<file path="config.mk">
export PLATFORM = asap7
export DESIGN_NAME = lsu_ecc_scrub
export DESIGN_NICKNAME = d
export VERILOG_FILES = /design/src/rtl/lsu_ecc_scrub.sv
export SDC_FILE = /design/constraint.sdc
export NUM_CORES = 1
export LEC_CHECK = 0
export BUFFER_PORTS_ARGS = -buffer_cell BUFx4_ASAP7_75t_R
export CORE_AREA = 1 1 20 20.2
export CORNER = TC
export CTS_CLUSTER_SIZE = 20
export DETAILED_ROUTE_END_ITERATION = 8
export DIE_AREA = 0 0 21 21.2
export PLACE_DENSITY = 0.86
export SKIP_LAST_GASP = 1
export SYNTH_ARGS = -nofsm -noshare
export SYNTH_HDL_FRONTEND = slang
export SYNTH_SLANG_ARGS = --single-unit
</file>
<file path="constraint.sdc">
# times in ps, capacitances in fF
create_clock -name clk -period 1780 [get_ports clk]
set_clock_uncertainty 5 [all_clocks]
set_input_delay 356 -clock clk [delete_from_list [all_inputs] [get_ports clk]]
set_output_delay 356 -clock clk [all_outputs]
set_load 5 [all_outputs]
</file>
<file path="src/rtl/lsu_ecc_scrub.sv">
// lsu_ecc_scrub: captures corrected single-bit DCCM ECC errors as they leave
// dc3 and queues write-backs of the corrected data to scrub the DCCM.
//
// Configuration macro: RV_ECC_SCRUB_CNT_EN
//   defined   -> scrub_cnt counts enqueued entries (saturating at 16'hFFFF)
//   undefined -> scrub_cnt is tied to zero and no counter flops exist
//
// Handshake: scrub_wr_req is asserted while the queue holds an entry.
// scrub_wr_addr/scrub_wr_data show the head entry and hold steady until a
// cycle with scrub_wr_req & dccm_wr_gnt, which retires exactly one entry.
// dccm_wr_gnt is ignored whenever scrub_wr_req is low.
module lsu_ecc_scrub #(
    parameter int DCCM_BITS = 16,
    parameter int DEPTH     = 4
) (
    input  logic                 clk,
    input  logic                 rst,
    input  logic                 single_ecc_error_hi_dc3,
    input  logic                 single_ecc_error_lo_dc3,
    input  logic                 lsu_double_ecc_error_dc3,
    input  logic [31:0]          store_ecc_datafn_hi_dc3,
    input  logic [31:0]          store_ecc_datafn_lo_dc3,
    input  logic [DCCM_BITS-1:0] lsu_addr_dc3,
    input  logic [DCCM_BITS-1:0] end_addr_dc3,
    input  logic                 flush_dc4,
    input  logic                 flush_dc5,
    input  logic                 dccm_wr_gnt,
    output logic                 scrub_wr_req,
    output logic [DCCM_BITS-1:0] scrub_wr_addr,
    output logic [31:0]          scrub_wr_data,
    output logic                 scrub_busy,
    output logic                 scrub_ovf,
    output logic [15:0]          scrub_cnt,
    output logic                 scrub_fsm_state
);

    localparam int PTR_W = $clog2(DEPTH);
    localparam int CNT_W = PTR_W + 1;
    localparam int ENT_W = DCCM_BITS + 32;

    typedef enum logic {
        IDLE = 1'b0,
        REQ  = 1'b1
    } state_t;

    // Word-align the bank addresses; masking keeps every input bit in use.
    localparam logic [DCCM_BITS-1:0] WORD_MASK = ~DCCM_BITS'(3);

    logic                 dc4_err_hi, dc4_err_lo;
    logic [31:0]          dc4_data_hi, dc4_data_lo;
    logic [DCCM_BITS-1:0] dc4_addr_hi, dc4_addr_lo;
    logic                 dc5_err_hi, dc5_err_lo;
    logic [31:0]          dc5_data_hi, dc5_data_lo;
    logic [DCCM_BITS-1:0] dc5_addr_hi, dc5_addr_lo;

    logic [ENT_W-1:0] mem [DEPTH];
    logic [PTR_W-1:0] wr_ptr, rd_ptr;
    logic [CNT_W-1:0] count, count_next;
    state_t           state, state_next;

    logic             enq_lo, enq_hi, deq, accept;
    logic [1:0]       n_need, n_acc;
    logic [CNT_W:0]   free_slots;
    logic [ENT_W-1:0] head;

    // Pipeline the error report through dc4 and dc5; a flush kills the stage's valids.
    always_ff @(posedge clk or posedge rst) begin
        if (rst) begin
            dc4_err_hi  <= 1'b0;
            dc4_err_lo  <= 1'b0;
            dc4_data_hi <= '0;
            dc4_data_lo <= '0;
            dc4_addr_hi <= '0;
            dc4_addr_lo <= '0;
            dc5_err_hi  <= 1'b0;
            dc5_err_lo  <= 1'b0;
            dc5_data_hi <= '0;
            dc5_data_lo <= '0;
            dc5_addr_hi <= '0;
            dc5_addr_lo <= '0;
        end else begin
            dc4_err_hi  <= single_ecc_error_hi_dc3 & ~lsu_double_ecc_error_dc3;
            dc4_err_lo  <= single_ecc_error_lo_dc3 & ~lsu_double_ecc_error_dc3;
            dc4_data_hi <= store_ecc_datafn_hi_dc3;
            dc4_data_lo <= store_ecc_datafn_lo_dc3;
            dc4_addr_hi <= end_addr_dc3 & WORD_MASK;
            dc4_addr_lo <= lsu_addr_dc3 & WORD_MASK;
            dc5_err_hi  <= dc4_err_hi & ~flush_dc4;
            dc5_err_lo  <= dc4_err_lo & ~flush_dc4;
            dc5_data_hi <= dc4_data_hi;
            dc5_data_lo <= dc4_data_lo;
            dc5_addr_hi <= dc4_addr_hi;
            dc5_addr_lo <= dc4_addr_lo;
        end
    end

    // Enqueue/dequeue decision: an access is all-or-nothing, and a same-cycle
    // dequeue frees a slot for it.
    always_comb begin
        enq_lo     = dc5_err_lo & ~flush_dc5;
        enq_hi     = dc5_err_hi & ~flush_dc5;
        n_need     = {1'b0, enq_lo} + {1'b0, enq_hi};
        deq        = (state == REQ) & dccm_wr_gnt;
        free_slots = (CNT_W+1)'(DEPTH) - {1'b0, count} + (CNT_W+1)'(deq);
        accept     = free_slots >= (CNT_W+1)'(n_need);
        n_acc      = accept ? n_need : 2'd0;
        count_next = count + CNT_W'(n_acc) - CNT_W'(deq);
    end

    // Queue storage; lo goes in ahead of hi. Contents need no reset since the
    // outputs are gated by scrub_wr_req.
    always_ff @(posedge clk) begin
        if (accept && enq_lo) begin
            mem[wr_ptr] <= {dc5_addr_lo, dc5_data_lo};
        end
        if (accept && enq_hi) begin
            mem[enq_lo ? wr_ptr + PTR_W'(1) : wr_ptr] <= {dc5_addr_hi, dc5_data_hi};
        end
    end

    // Queue pointers, occupancy and the sticky drop flag.
    always_ff @(posedge clk or posedge rst) begin
        if (rst) begin
            wr_ptr    <= '0;
            rd_ptr    <= '0;
            count     <= '0;
            scrub_ovf <= 1'b0;
        end else begin
            wr_ptr <= wr_ptr + PTR_W'(n_acc);
            rd_ptr <= rd_ptr + PTR_W'(deq);
            count  <= count_next;
            if (!accept) begin
                scrub_ovf <= 1'b1;
            end
        end
    end

    // FSM state register.
    always_ff @(posedge clk or posedge rst) begin
        if (rst) begin
            state <= IDLE;
        end else begin
            state <= state_next;
        end
    end

    // FSM next state: look at the post-update count so a fresh entry raises
    // the request on the same edge it is written.
    always_comb begin
        state_next = state;
        unique case (state)
            IDLE: if (count_next != '0) state_next = REQ;
            REQ:  if (deq && (count_next == '0)) state_next = IDLE;
            default: state_next = IDLE;
        endcase
    end

    // Write-back outputs come straight from the head entry.
    always_comb begin
        head            = mem[rd_ptr];
        scrub_wr_req    = (state == REQ);
        scrub_wr_addr   = scrub_wr_req ? head[ENT_W-1:32] : '0;
        scrub_wr_data   = scrub_wr_req ? head[31:0] : '0;
        scrub_busy      = (count != '0);
        scrub_fsm_state = state;
    end

`ifdef RV_ECC_SCRUB_CNT_EN
    logic [15:0] cnt_q;
    logic [16:0] cnt_sum;

    assign cnt_sum = {1'b0, cnt_q} + 17'(n_acc);

    // Corrected-error counter, saturating at all ones.
    always_ff @(posedge clk or posedge rst) begin
        if (rst) begin
            cnt_q <= '0;
        end else if (cnt_sum[16]) begin
            cnt_q <= 16'hFFFF;
        end else begin
            cnt_q <= cnt_sum[15:0];
        end
    end

    assign scrub_cnt = cnt_q;
`else
    assign scrub_cnt = '0;
`endif

endmodule

</file>
* After elaboration in Yosys (flattened, before gate mapping)
Memory sizes are Yosys's and may differ from the RTL's.
Index checks and enable logic that the tools add are counted.
** Cells by class
- $add $sub $neg :: 8
- $mul :: 0
- Div/mod/pow operators :: 0
- Order comparisons :: 1
- Eq/ne operators :: 0
- Shifts and indexed selects :: 0
- Muxes and demuxes :: 11
- Bitwise operators :: 11
- Reductions and logical operators :: 6
** Operators with widths (count)
- $mux 32 :: 1
- $mux 16 :: 1
- $and 1x1->1 :: 7
- $mux 1 :: 6
- $reduce_bool 3->1 :: 2
- $add 4x1->4 :: 1
- $ge 4x2->1 :: 1
- $mux 2 :: 2
- $not 1->1 :: 4
- $sub 3x3->4 const A :: 1
- $add 3x2->3 :: 1
- $logic_and 1x1->1 :: 3
- $logic_not 3->1 :: 1
- $sub 3x1->3 :: 1
- $add 1x1->2 :: 1
- $add 2x1->2 :: 1
- $add 2x1->2 const B :: 1
- $add 2x2->2 :: 1
- $pmux 1 s2 :: 1
** Word-level totals
- Register bits after elaboration :: 197
- Bits in latches :: 0
- Memory bits (writable) :: 184
- ROM bits :: 0
- Input bits :: 104
- Memories kept :: 1
** Memory list
- mem :: words 4, bits a word 46, rd ports 1, clocked after Yosys merged registers in 0, wr ports 2, RTL line 56 : logic [ENT_W-1:0] mem [DEPTH];

* Longest topological paths before layout
Gate-level depths: netlist (run 1).
- Depth after elaboration :: 11
- Mapped depth :: 12
- Mapped depth without buffers :: 10

* Worst setup path before layout (run 1)
OpenSTA, ideal clock, no wires.
- Path kind :: input -> register
- Start point :: input flush_dc5
- End point :: register state (netlist: scrub_fsm_state)
- Library setup time :: 22.2 ps
- Data arrival time :: 656.7 ps
- Required time :: 1752.8 ps
- Setup slack :: 1096.0 ps
- Stages on the path :: 10
- Path buffers :: 2
- Cell sequence :: BUFx6f > OR3x2 > OR4x1 > AOI21x1 > BUFx6f > OR3x1 > XNOR2x2 > FAx1 > AND5x1 > AOI21x1
** Between the ends
- Longest elaborated chain between the ends :: 11
- Elaborated cells between the ends (all ways) :: 14
- Classes of those cells :: add/sub: 3; order compare: 1; mux: 4; bitwise: 3; reduce/logical: 3
** Ends and longest elaborated chain
- start: declaration :: RTL line 26 : input logic flush_dc5,
- $not 1->1 * :: RTL line 100, 101
- $and 1x1->1 (on tied branches) :: RTL line 100, 101
- $add 1x1->2 * :: RTL line 102 : n_need = {1'b0, enq_lo} + {1'b0, enq_hi};
- $ge 4x2->1 :: RTL line 105 : accept = free_slots >= (CNT_W+1)'(n_need);
- $mux 2 * :: RTL line 106 : n_acc = accept ? n_need : 2'd0;
- $add 3x2->3 * :: RTL line 107 : count_next = count + CNT_W'(n_acc) - CNT_W'(deq);
- $sub 3x1->3 * :: RTL line 107
- $logic_not 3->1 :: RTL line 153 : REQ: if (deq && (count_next == '0)) state_next = IDLE;
- $logic_and 1x1->1 :: RTL line 153
- $mux 1 :: RTL line 153
- $pmux 1 s2 * :: RTL line 151 : unique case (state)
- net state_next :: RTL line 59 : state_t state, state_next;
- end signal: assignment :: RTL line 143 : state <= state_next;
- end: declaration :: RTL line 59
The timed path passes the listed nets; every way through them passes the cells marked *.
A chain may end at the register's enable or synchronous reset.

* Worst setup path in the final report (run 1)
- Start point :: register rd_ptr[0]
- End point :: output scrub_wr_data[1]
** Between the ends
- Longest elaborated chain between the ends :: 2
** Ends and longest elaborated chain
- start: declaration :: RTL line 57 : logic [PTR_W-1:0] wr_ptr, rd_ptr;
- start signal: assignment :: RTL line 130 : rd_ptr <= rd_ptr + PTR_W'(deq);
- $mem_v2 4x46
- $mux 32 :: RTL line 163 : scrub_wr_data = scrub_wr_req ? head[31:0] : '0;
- end: declaration :: RTL line 30 : output logic [31:0] scrub_wr_data,
Every way passes these cells.

==> results of run 1 <==
## cell families (layout without fill, tap and decap cells)
family | Yosys count | count (layout) | synth area share (%)
AOI/OAI and AO/OA | 519 | 519 | 28.2
DFF | 381 | 381 | 56.7
buffers and inverters | 315 | 442 | 8.77
and+or+nand+nor | 137 | 137 | 5.62
xor gates and xnor gates | 8 | 8 | 0.567
other | 2 | 215 | 0.0386
adders and majority gates | 1 | 1 | 0.0902
## metal layers
layer,vias up,global-route usage [%]
M1,5033,-
M2,7583,26.3
M3,969,24.4
M4,164,2.99
M5,0,3.07
M6,0,0
M7,-,0
## worst max-delay path: cells and delay by family, from the launching register on
| family | cells | cell delay (ps) |
|---|---|---|
| buf+inv | 2 | 75 |
| simple gates | 1 | 68 |
| compound gates | 2 | 65 |
| flops | 1 | 60 |
## final cells by class
cell class / instances / area (um^2) / area share, %
well taps: 140 / 4.08 / 1.59
multi-input cells: 665 / 78.1 / 30.4
inverters: 198 / 8.73 / 3.40
clock buffers: 79 / 11.6 / 4.51
flip-flops and latches: 381 / 128 / 49.9
tie cells: 215 / 9.40 / 3.66
clock inverters: 2 / 0.175 / 0.0681
repair buffers: 163 / 16.6 / 6.46
## per-stage QoR
step | utilization (%) | cell area, um^2 | hold slack [ps] | worst slack, ps
finish | 71.8 | 257 | 36.2 | 905
CTS | 71.8 | 257 | 36.3 | 952
global route | 71.8 | 257 | 37.4 | 932
detailed placement | 68.5 | 245 | 41.9 | 889
global placement | 68.5 | 245 | 41.8 | 892
floorplan | - | 236 | 41.6 | 879
## sequential cells by signal, indices dropped and copies added, names as in the netlist
signal,count
wr_ptr,2
dc4_data_hi,32
dc5_err_hi,1
scrub_ovf,1
dc4_data_lo,32
mem,184
dc5_data_lo,32
dc4_addr_lo,14
dc4_err_lo,1
dc4_err_hi,1
dc5_err_lo,1
scrub_fsm_state,1
dc4_addr_hi,14
rd_ptr,2
dc5_data_hi,32
dc5_addr_hi,14
dc5_addr_lo,14
count,3
## path summary, 6_finish.rpt
check | slack (ps) | end | from
setup / recovery | 905 | scrub_wr_data[1] | rd_ptr[0]$_DFF_PP0_
hold / removal | 36 | dc5_data_lo[24]$_DFF_PP0_ | dc4_data_lo[24]$_DFF_PP0_
setup reg to reg | 1085 | mem[1][13]$_DFFE_PP_ | scrub_fsm_state$_DFF_PP0_
hold reg to reg | 36 | dc5_data_lo[24]$_DFF_PP0_ | dc4_data_lo[24]$_DFF_PP0_
max in group asynchronous | 1302 | dc4_data_hi[12]$_DFF_PP0_ | rst
min in group asynchronous | 280 | dc4_addr_hi[2]$_DFF_PP0_ | rst
## power groups by stage
stage | registers [mW] | clock network [mW] | logic, mW
floorplan | 0.419 | 0 | 0.306
global placement | 0.424 | 0 | 0.390
detailed placement | 0.426 | 0 | 0.394
CTS | 0.419 | 0.208 | 0.395
global route | 0.423 | 0.217 | 0.410
finish | 0.419 | 0.207 | 0.394
## cell usage in the layout, fill, tap and decap left out, types with 4 or more instances in the layout
master and n:
TIEHIx1 197, BUFx3 12, OAI21x1 94, NAND2x1 95, INVx1 195, OA211x2 92, XNOR2x2 7, NOR3x1 4
OR3x1 8, BUFx4 156, AOI21x1 95, OA22x2 92, AO22x1 92, OR4x1 4, BUFx2 15, TIELOx1 18
OR2x2 5, NOR2x1 6, OA21x2 49, BUFx4f 4, DFFASRHQNx1 197, BUFx8 51, DFFHQNx1 184
==> results.md, run 1 <==
- DRT antenna net count: 0
- DP HPWL: 2440 um
- Warnings from Yosys: 1
- Synth unique cells: 38
- Starting Density: 63.2%
- Avg WL per Cell: 2.29 um
- # IOs: 172
- Cell taking the most area after synthesis: DFFASRHQNx1
- Clock share of power: 20.3%
- Critical path's slowest cell: NAND2x1
- Seq/Total Area, Yosys: 56.7%
- Leak: 188 nW
- Routed wl M4: between 500 and 600 um
- Arrival @ worst endpoint: 514 ps
- Worst-path cell chain: BUFx10 > NAND2x1 > OA211x2 > OA21x2 > BUFx4
- # rows: 70
- Worst hold stages: 1
- Drt drc: 0
- Die area: between 400 and 500 um^2
- Failing checks: max-slew violations
- Fin. Hold Viols: 0
- Sw Ratio: about a third
- DR top layer: M5
- Layout cell share with drive strength beyond 1: 29.6%
- Clock sinks: 381
- PD cells: a little under 4000 mW/mm^2
- Worst vdd ir: 0.00151 V
- CTS root buffer: BUFx4
- Comb pwr share: 38.6%
- Via density: 7.46
- M3 wire length: about 2200 um
- Synthesized area per cell: 0.166 um^2
- Max-cap viol count: 0
- Placed Cells: 1762
- Core Region: 358 um^2
- Clk slew on worst S/H paths: 15 ps
- Vias in the first global route: 12800
- Max Buffers Root-to-Sink: 3
- Worst-Skew Late Latency: around 99 ps
- Worst Setup Path Type: flip-flop to primary output
- Die H: between 20 and 25 um
- Fillers: 1722
- Nets@finish: 1774
- Synthesis-to-layout area growth: 13.5%
- Post-synthesis cell area: between 200 and 250 um^2
- Fmax: approximately 1100 MHz
- Via count: between 10000 and 15000
- Drt total wl: 4220 um
- Total GRT Usage: 11.6%
- Pwr Total: 1.02 mW
- Register share of total power: 41.1%
- Unrepaired setup endpoints after global routing: false
- Largest net degree at the start of global routing: 187
- Overflow after GRT: 0
- Post-synth top flop: DFFASRHQNx1
- Tcrit/Tclk final: 49.1%
- Data required, critical path: 1419 ps
- R2R depth: 7
- Final setup viols: 0
- HP Class: flip-flop to flip-flop
- Status: complete, but fails checks
- Slew headroom: -49.9%
- TritonCTS clock tree: done
- Tightest Pin Transition: between 400 and 500 ps
- Post-CTS setup buffers: 0
- Commonest cells post-synth: INVx1, DFFASRHQNx1, DFFHQNx1
- Max incr delay on CP: 68 ps
- Post-Synthesis Cells: 1363
- Final slew viol count: 95
- Share of the synthesized area in the top cell type: roughly 33%
- Switch Pwr: around 0.35 mW
- Count leader, synth: INVx1
- Port buffer count: 149
- Internal power: 0.673 mW
- Post-synthesis register bit count: 381
- Largest cells by area after synthesis: DFFASRHQNx1, DFFHQNx1, OA22x2, AO22x1, AOI21x1
- Drt initial violations: 258
- Crit. End Element: primary output
- Setup crit start kind: flip-flop
- Post-cts sizing count: 0
- Die width: roughly 21 um
- Total negative setup slack: 0 ps
- Drt pass-1 iters: 4
- Asr flop ratio synth: 51.7%
- Fin crit period: 875 ps
- Final non-filler cell total: around 1800
- CTS H-tree depth: 2
- CP max FO: ~190
- Cts hold-fix bufs: 0
- Num CTS Buffers: between 40 and 50
- Final Wtd Congestion: 0.537
- Ant diodes: 0
- Routed M2 length: ~1300 um
- First-pass GRT wire length: 6620 um
No activity file was read; power rests on OpenSTA's default activity.
==> inputs of run 2 (changes only) <==
--- a/config.mk
+++ b/config.mk
@@ -6,12 +6,12 @@
 export NUM_CORES = 1
 export LEC_CHECK = 0
 export BUFFER_PORTS_ARGS = -buffer_cell BUFx4_ASAP7_75t_R
-export CORE_AREA = 1 1 20 20.2
+export CORE_AREA = 1 1 21.6 21.8
 export CORNER = TC
 export CTS_CLUSTER_SIZE = 20
 export DETAILED_ROUTE_END_ITERATION = 8
-export DIE_AREA = 0 0 21 21.2
-export PLACE_DENSITY = 0.86
+export DIE_AREA = 0 0 22.6 22.8
+export PLACE_DENSITY = 0.78
 export SKIP_LAST_GASP = 1
 export SYNTH_ARGS = -nofsm -noshare
 export SYNTH_HDL_FRONTEND = slang
==> constraint.sdc (replaced) <==
# times in ps, capacitances in fF
create_clock -name clk -period 740 [get_ports clk]
set_clock_uncertainty 5 [all_clocks]
set_input_delay 148 -clock clk [delete_from_list [all_inputs] [get_ports clk]]
set_output_delay 148 -clock clk [all_outputs]
set_load 5 [all_outputs]
==> results.md, run 2 (synthesis gave the netlist of run 1 again) <==
- CTS root buffer: BUFx4
- Cts hold-fix bufs: 0
- First-pass GRT wire length: 6740 um
- Max reg flops: around 180
- Leak: approximately 190 nW
- Crit. End Element: primary output
- Pwr Total: between 2 and 2.5 mW
- Max Buffers Root-to-Sink: 3
- Die width: 22.6 um
- Drt initial violations: ~370
- Drt total wl: approximately 4300 um
- RR Startpoint: scrub_fsm_state$_DFF_PP0_
- PD cells: 9430 mW/mm^2
- DP HPWL: 2560 um
- Worst-path cell chain: BUFx6f > NAND2x1 > OA211x2 > OA21x2 > BUFx4
- Routed M2 length: 1470 um
- Clk slew on worst S/H paths: 16 ps
- Worst vdd ir: 0.00509 V
- Core Region: 422 um^2
- Layout cell share with drive strength beyond 1: 29.8%
- R2R setup slack: 218 ps
- Starting Density: 53.6%
- Final Cell Area: around 260 um^2
- DRT antenna net count: 0
- # IOs: 172
- FF-to-FF End: mem[1][29]$_DFFE_PP_
- Worst-Skew Late Latency: about 100 ps
- Routed wl M4: 456 um
- Worst Setup Path Type: flip-flop to primary output
- Die area: roughly 520 um^2
- Final non-filler cell total: ~1900
- Total negative setup slack: 0 ps
- Overflow after GRT: 0
- Worst hold stages: 1
- Fin. Hold Viols: 0
- Slew headroom: 37.5%
- Multi-input logic area: 78.1 um^2
- Placed Cells: roughly 1800
- Arrival @ worst endpoint: 396 ps
- Pre-CTS setup slack: 203 ps
- Worst Hold Path EP: dc5_addr_lo[5]$_DFF_PP0_
- Largest net degree at the start of global routing: 120
- Total GRT Usage: about a tenth
- FF/Latch Area: 128 um^2
- Tcrit/Tclk final: 74.2%
- Die H: 22.8 um
- Clock sinks: 381
- Via count: 13500
- Post-cts sizing count: 0
- Fmax: around 1800 MHz
- Nets@finish: between 1500 and 2000
- CP max FO: 88
- TritonCTS clock tree: done
- Setup crit start kind: flip-flop
- Max incr delay on CP: between 60 and 70 ps
- Fillers: 2029
- Via density: 7.25
- Avg WL per Cell: 2.33 um
- Tightest Pin Transition: 200 ps
- Drt drc: 0
- Worst Min Path Start: dc4_addr_lo[5]$_DFF_PP0_
- Fin crit period: 549 ps
- Ant diodes: 0
- Drt pass-1 iters: 5
- Num CTS Buffers: 45
- Final Wtd Congestion: 0.535
- Synthesis-to-layout area growth: 13.9%
- Critical path's slowest cell: DFFASRHQNx1
- Most flops, register: mem
- Final slew viol count: 0
- Setup ws final: 191 ps
- # rows: 76
- CTS H-tree depth: 2
- M3 wire length: 2250 um
- Final setup viols: 0
- Dpl cell area: 246 um^2
- Port buffer count: between 100 and 150
- Unrepaired setup endpoints after global routing: false
- Data required, critical path: 587 ps
- Vias in the first global route: about 13000
- Commonest cells after routing, fill and taps aside: DFFASRHQNx1, TIEHIx1, INVx1
- Max-cap viol count: 0
- R2R depth: 8
- Post-CTS setup buffers: 0
- Status: finished clean
- HP Class: flip-flop to flip-flop
==> run 2: critical path: cells and delay by family, from the launching register on <==
family,cells,cell delay (ps)
buffers and inverters,2,74
flip-flops,1,69
AO/OA/AOI/OAI,2,58
AND/OR/NAND/NOR,1,39
==> run 2: layout make-up <==
class,count,area share (%)
clock buffer,80,4.30
timing repair buffer,168,6.84
sequential,381,49.8
tie,215,3.65
clock inverter,2,0.0565
multi-input combinational,665,30.3
inverter,198,3.39
tap,152,1.72
==> run 2: power by group <==
| group | switching, mW | internal (mW) |
|---|---|---|
| Combinational | 0.482 | 0.463 |
| Clock | 0.208 | 0.272 |
| Sequential | 0.147 | 0.860 |
| Total | 0.838 | 1.60 |
==> run 2: how the worst max path moves through the flow <==
stage                              start                        end  slack (ps)  cells after the start
3_3_place_gp                 dccm_wr_gnt  scrub_fsm_state$_DFF_PP0_         206                     10
2_1_floorplan                        rst         count[0]$_DFF_PP0_          47                      1
4_1_cts        scrub_fsm_state$_DFF_PP0_           scrub_wr_addr[3]         199                      4
6_report             rd_ptr[0]$_DFF_PP0_           scrub_wr_data[7]         191                      5
3_5_place_dp                 dccm_wr_gnt  scrub_fsm_state$_DFF_PP0_         203                     10
5_1_grt              rd_ptr[0]$_DFF_PP0_           scrub_wr_data[7]         179                      5
==> run 2: metal layers <==
layer / global-route usage (%) / up-vias / part of all wire [%]
M4: 3.00 / 163 / 11
M1: - / 5044 / -
M7: 0 / - / 0
M6: 0 / 0 / 0
M5: 2.53 / 4 / 3.5
M3: 21.7 / 765 / 52
M2: 22.7 / 7517 / 34
==> run 2: through the flow <==
| stage | util [%] | hold WS (ps) |
|---|---|---|
| finish | 61.1 | 34.1 |
| global route | 61.1 | 34.9 |
| CTS | 61.0 | 35.0 |
| detailed placement | 58.3 | 41.9 |
| global placement | 58.3 | 42.0 |
| floorplan | - | 41.6 |
==> inputs of run 3 (changes only) <==
--- a/config.mk
+++ b/config.mk
@@ -6,12 +6,12 @@
 export NUM_CORES = 1
 export LEC_CHECK = 0
 export BUFFER_PORTS_ARGS = -buffer_cell BUFx4_ASAP7_75t_R
-export CORE_AREA = 1 1 21.6 21.8
+export CORE_AREA = 1 1 20.7 20.9
 export CORNER = TC
 export CTS_CLUSTER_SIZE = 20
 export DETAILED_ROUTE_END_ITERATION = 8
-export DIE_AREA = 0 0 22.6 22.8
-export PLACE_DENSITY = 0.78
+export DIE_AREA = 0 0 21.7 21.9
+export PLACE_DENSITY = 0.81
 export SKIP_LAST_GASP = 1
 export SYNTH_ARGS = -nofsm -noshare
 export SYNTH_HDL_FRONTEND = slang
==> constraint.sdc (replaced) <==
# times in ps, capacitances in fF
create_clock -name clk -period 512 [get_ports clk]
set_clock_uncertainty 5 [all_clocks]
set_input_delay 102.4 -clock clk [delete_from_list [all_inputs] [get_ports clk]]
set_output_delay 102.4 -clock clk [all_outputs]
set_load 5 [all_outputs]
==> results.md, run 3 (synthesis gave the netlist of run 1 again) <==
- Worst-path cell chain: INVx2 > OA211x2 > OA21x2 > BUFx4
- Unrepaired setup endpoints after global routing: false
- DP HPWL: 2780 um
- Worst-Skew Late Latency: 102 ps
- Fillers: 1898
- Fmax: 2070 MHz
- Fin. Hold Viols: 0
- Fin crit period: a little under 500 ps
- Arrival @ worst endpoint: 377 ps
- FF/Latch Area: 128 um^2
- Buffers & Inverters on Critical Path: 2
- Final slew viol count: 0
- Drt total wl: 4460 um
- Die width: 21.7 um
- Max incr delay on CP: 78 ps
- Status: finished clean
- Slew headroom: between 20% and 30%
- Total negative setup slack: 0 ps
- CP max FO: 47
- Die area: 475 um^2
- Via density: approximately 7.2
- Final setup viols: 0
- Placed Cells: 1797
- Ant diodes: 0
- # rows: 73
- DRT antenna net count: 0
- Final Cell Area: 267 um^2
- CTS root buffer: BUFx4
- Worst vdd ir: 0.00502 V
- HP Class: primary input to flip-flop
- First-pass GRT wire length: 6970 um
- CTS H-tree depth: 2
- Starting Density: 58.4%
- Commonest cells after routing, fill and taps aside: DFFASRHQNx1, TIEHIx1, INVx1
- Crit. End Element: primary output
- Port buffer count: 149
- Tightest Pin Transition: 241 ps
- Max-cap viol count: 0
- Num CTS Buffers: 45
- Drt pass-1 iters: 4
- Core Region: a little under 400 um^2
- # IOs: 172
- TritonCTS clock tree: done
- Avg WL per Cell: 2.26 um
- Clk slew on worst S/H paths: 16 ps
- Max Buffers Root-to-Sink: 3
- Multi-input logic area: between 70 and 80 um^2
- Drt initial violations: between 200 and 300
- Via count: between 10000 and 15000
- Synthesis-to-layout area growth: 18.1%
- Final non-filler cell total: ~2000
- Worst Setup Path Type: flip-flop to primary output
- Pwr Total: 3.59 mW
- Nets@finish: 1898
- Post-cts sizing count: 0
- Setup crit start kind: flip-flop
- Overflow after GRT: 0
- Tcrit/Tclk final: a little over nine tenths
- Dpl cell area: 248 um^2
- Drt drc: 0
- Leak: roughly 200 nW
- Largest net degree at the start of global routing: 94
- Final Wtd Congestion: approximately 0.55
- PD cells: 13400 mW/mm^2
- Data required, critical path: just over 400 ps
- Critical path's slowest cell: OA211x2
- Clock sinks: 381
- Total GRT Usage: 11.4%
- Vias in the first global route: 13400
- Max reg flops: 184
- Die H: approximately 22 um
- Layout cell share with drive strength beyond 1: between 30% and 40%
- Most flops, register: mem
- CP top delay family: compound AO/OA/AOI/OAI gates
==> run 3: path summary, 6_finish.rpt <==
| path | start | to | slack, ps | depth (start not counted) |
|---|---|---|---|---|
| min | flush_dc4 | dc5_err_hi$_DFF_PP0_ | 12 | 2 |
| max | rd_ptr[1]$_DFF_PP0_ | scrub_wr_addr[3] | 28 | 4 |
| min reg2reg | dc4_data_hi[0]$_DFF_PP0_ | dc5_data_hi[0]$_DFF_PP0_ | 36 | 1 |
| max reg2reg | dc5_err_lo$_DFF_PP0_ | scrub_fsm_state$_DFF_PP0_ | 65 | 9 |
| max in group asynchronous | rst | dc4_data_hi[13]$_DFF_PP0_ | 342 | 3 |
| min in group asynchronous | rst | dc4_data_hi[26]$_DFF_PP0_ | 21 | 2 |
==> run 3: cell type report <==
type                            count  area share (%)
Inverter                          198            3.27
Clock buffer                       81            4.47
Sequential cell                   381            48.0
Tie cell                          215            3.52
Tap cell                          146            1.59
Timing Repair Buffer              287            9.96
Multi-Input combinational cell    665            29.2
==> run 3: report_power, final <==
| part | internal [mW] | total (mW) | switching [mW] |
|---|---|---|---|
| Sequential | 1.24 | 1.46 | 0.217 |
| Combinational | 0.695 | 1.40 | 0.705 |
| Clock | 0.432 | 0.731 | 0.299 |
| Total | 2.37 | 3.59 | 1.22 |
==> run 3: metal layers <==
layer / track usage [%] / up-vias / part of all wire [%] / wire [um]
M1: - / 5281 / - / -
M6: 0 / 0 / 0 / 0
M4: 3.04 / 176 / 11 / 480
M7: 0 / - / 0 / 0
M2: 24.9 / 7798 / 33 / 1490
M3: 24.9 / 936 / 52 / 2330
M5: 3.02 / 0 / 3.7 / 165
==> run 3: metrics by stage <==
step | hold slack (ps) | setup WS (ps) | utilization, %
after floorplan | 41.6 | 81.6 | -
after global placement | 42.0 | 54.7 | 64.1
after detailed placement | 42.0 | 46.9 | 64.1
after CTS | 0.0218 | 25.3 | 69.0
after global routing | 2.21 | 7.59 | 69.0
final | 12.3 | 28.0 | 69.0
==> run 3: what timing repair did <==
action                                  in CTS  in global routing
setup buffers                                3                  0
hold buffers                                89                  3
hold endpoints to repair                    89                  3
endpoints found under the setup margin      31                  0
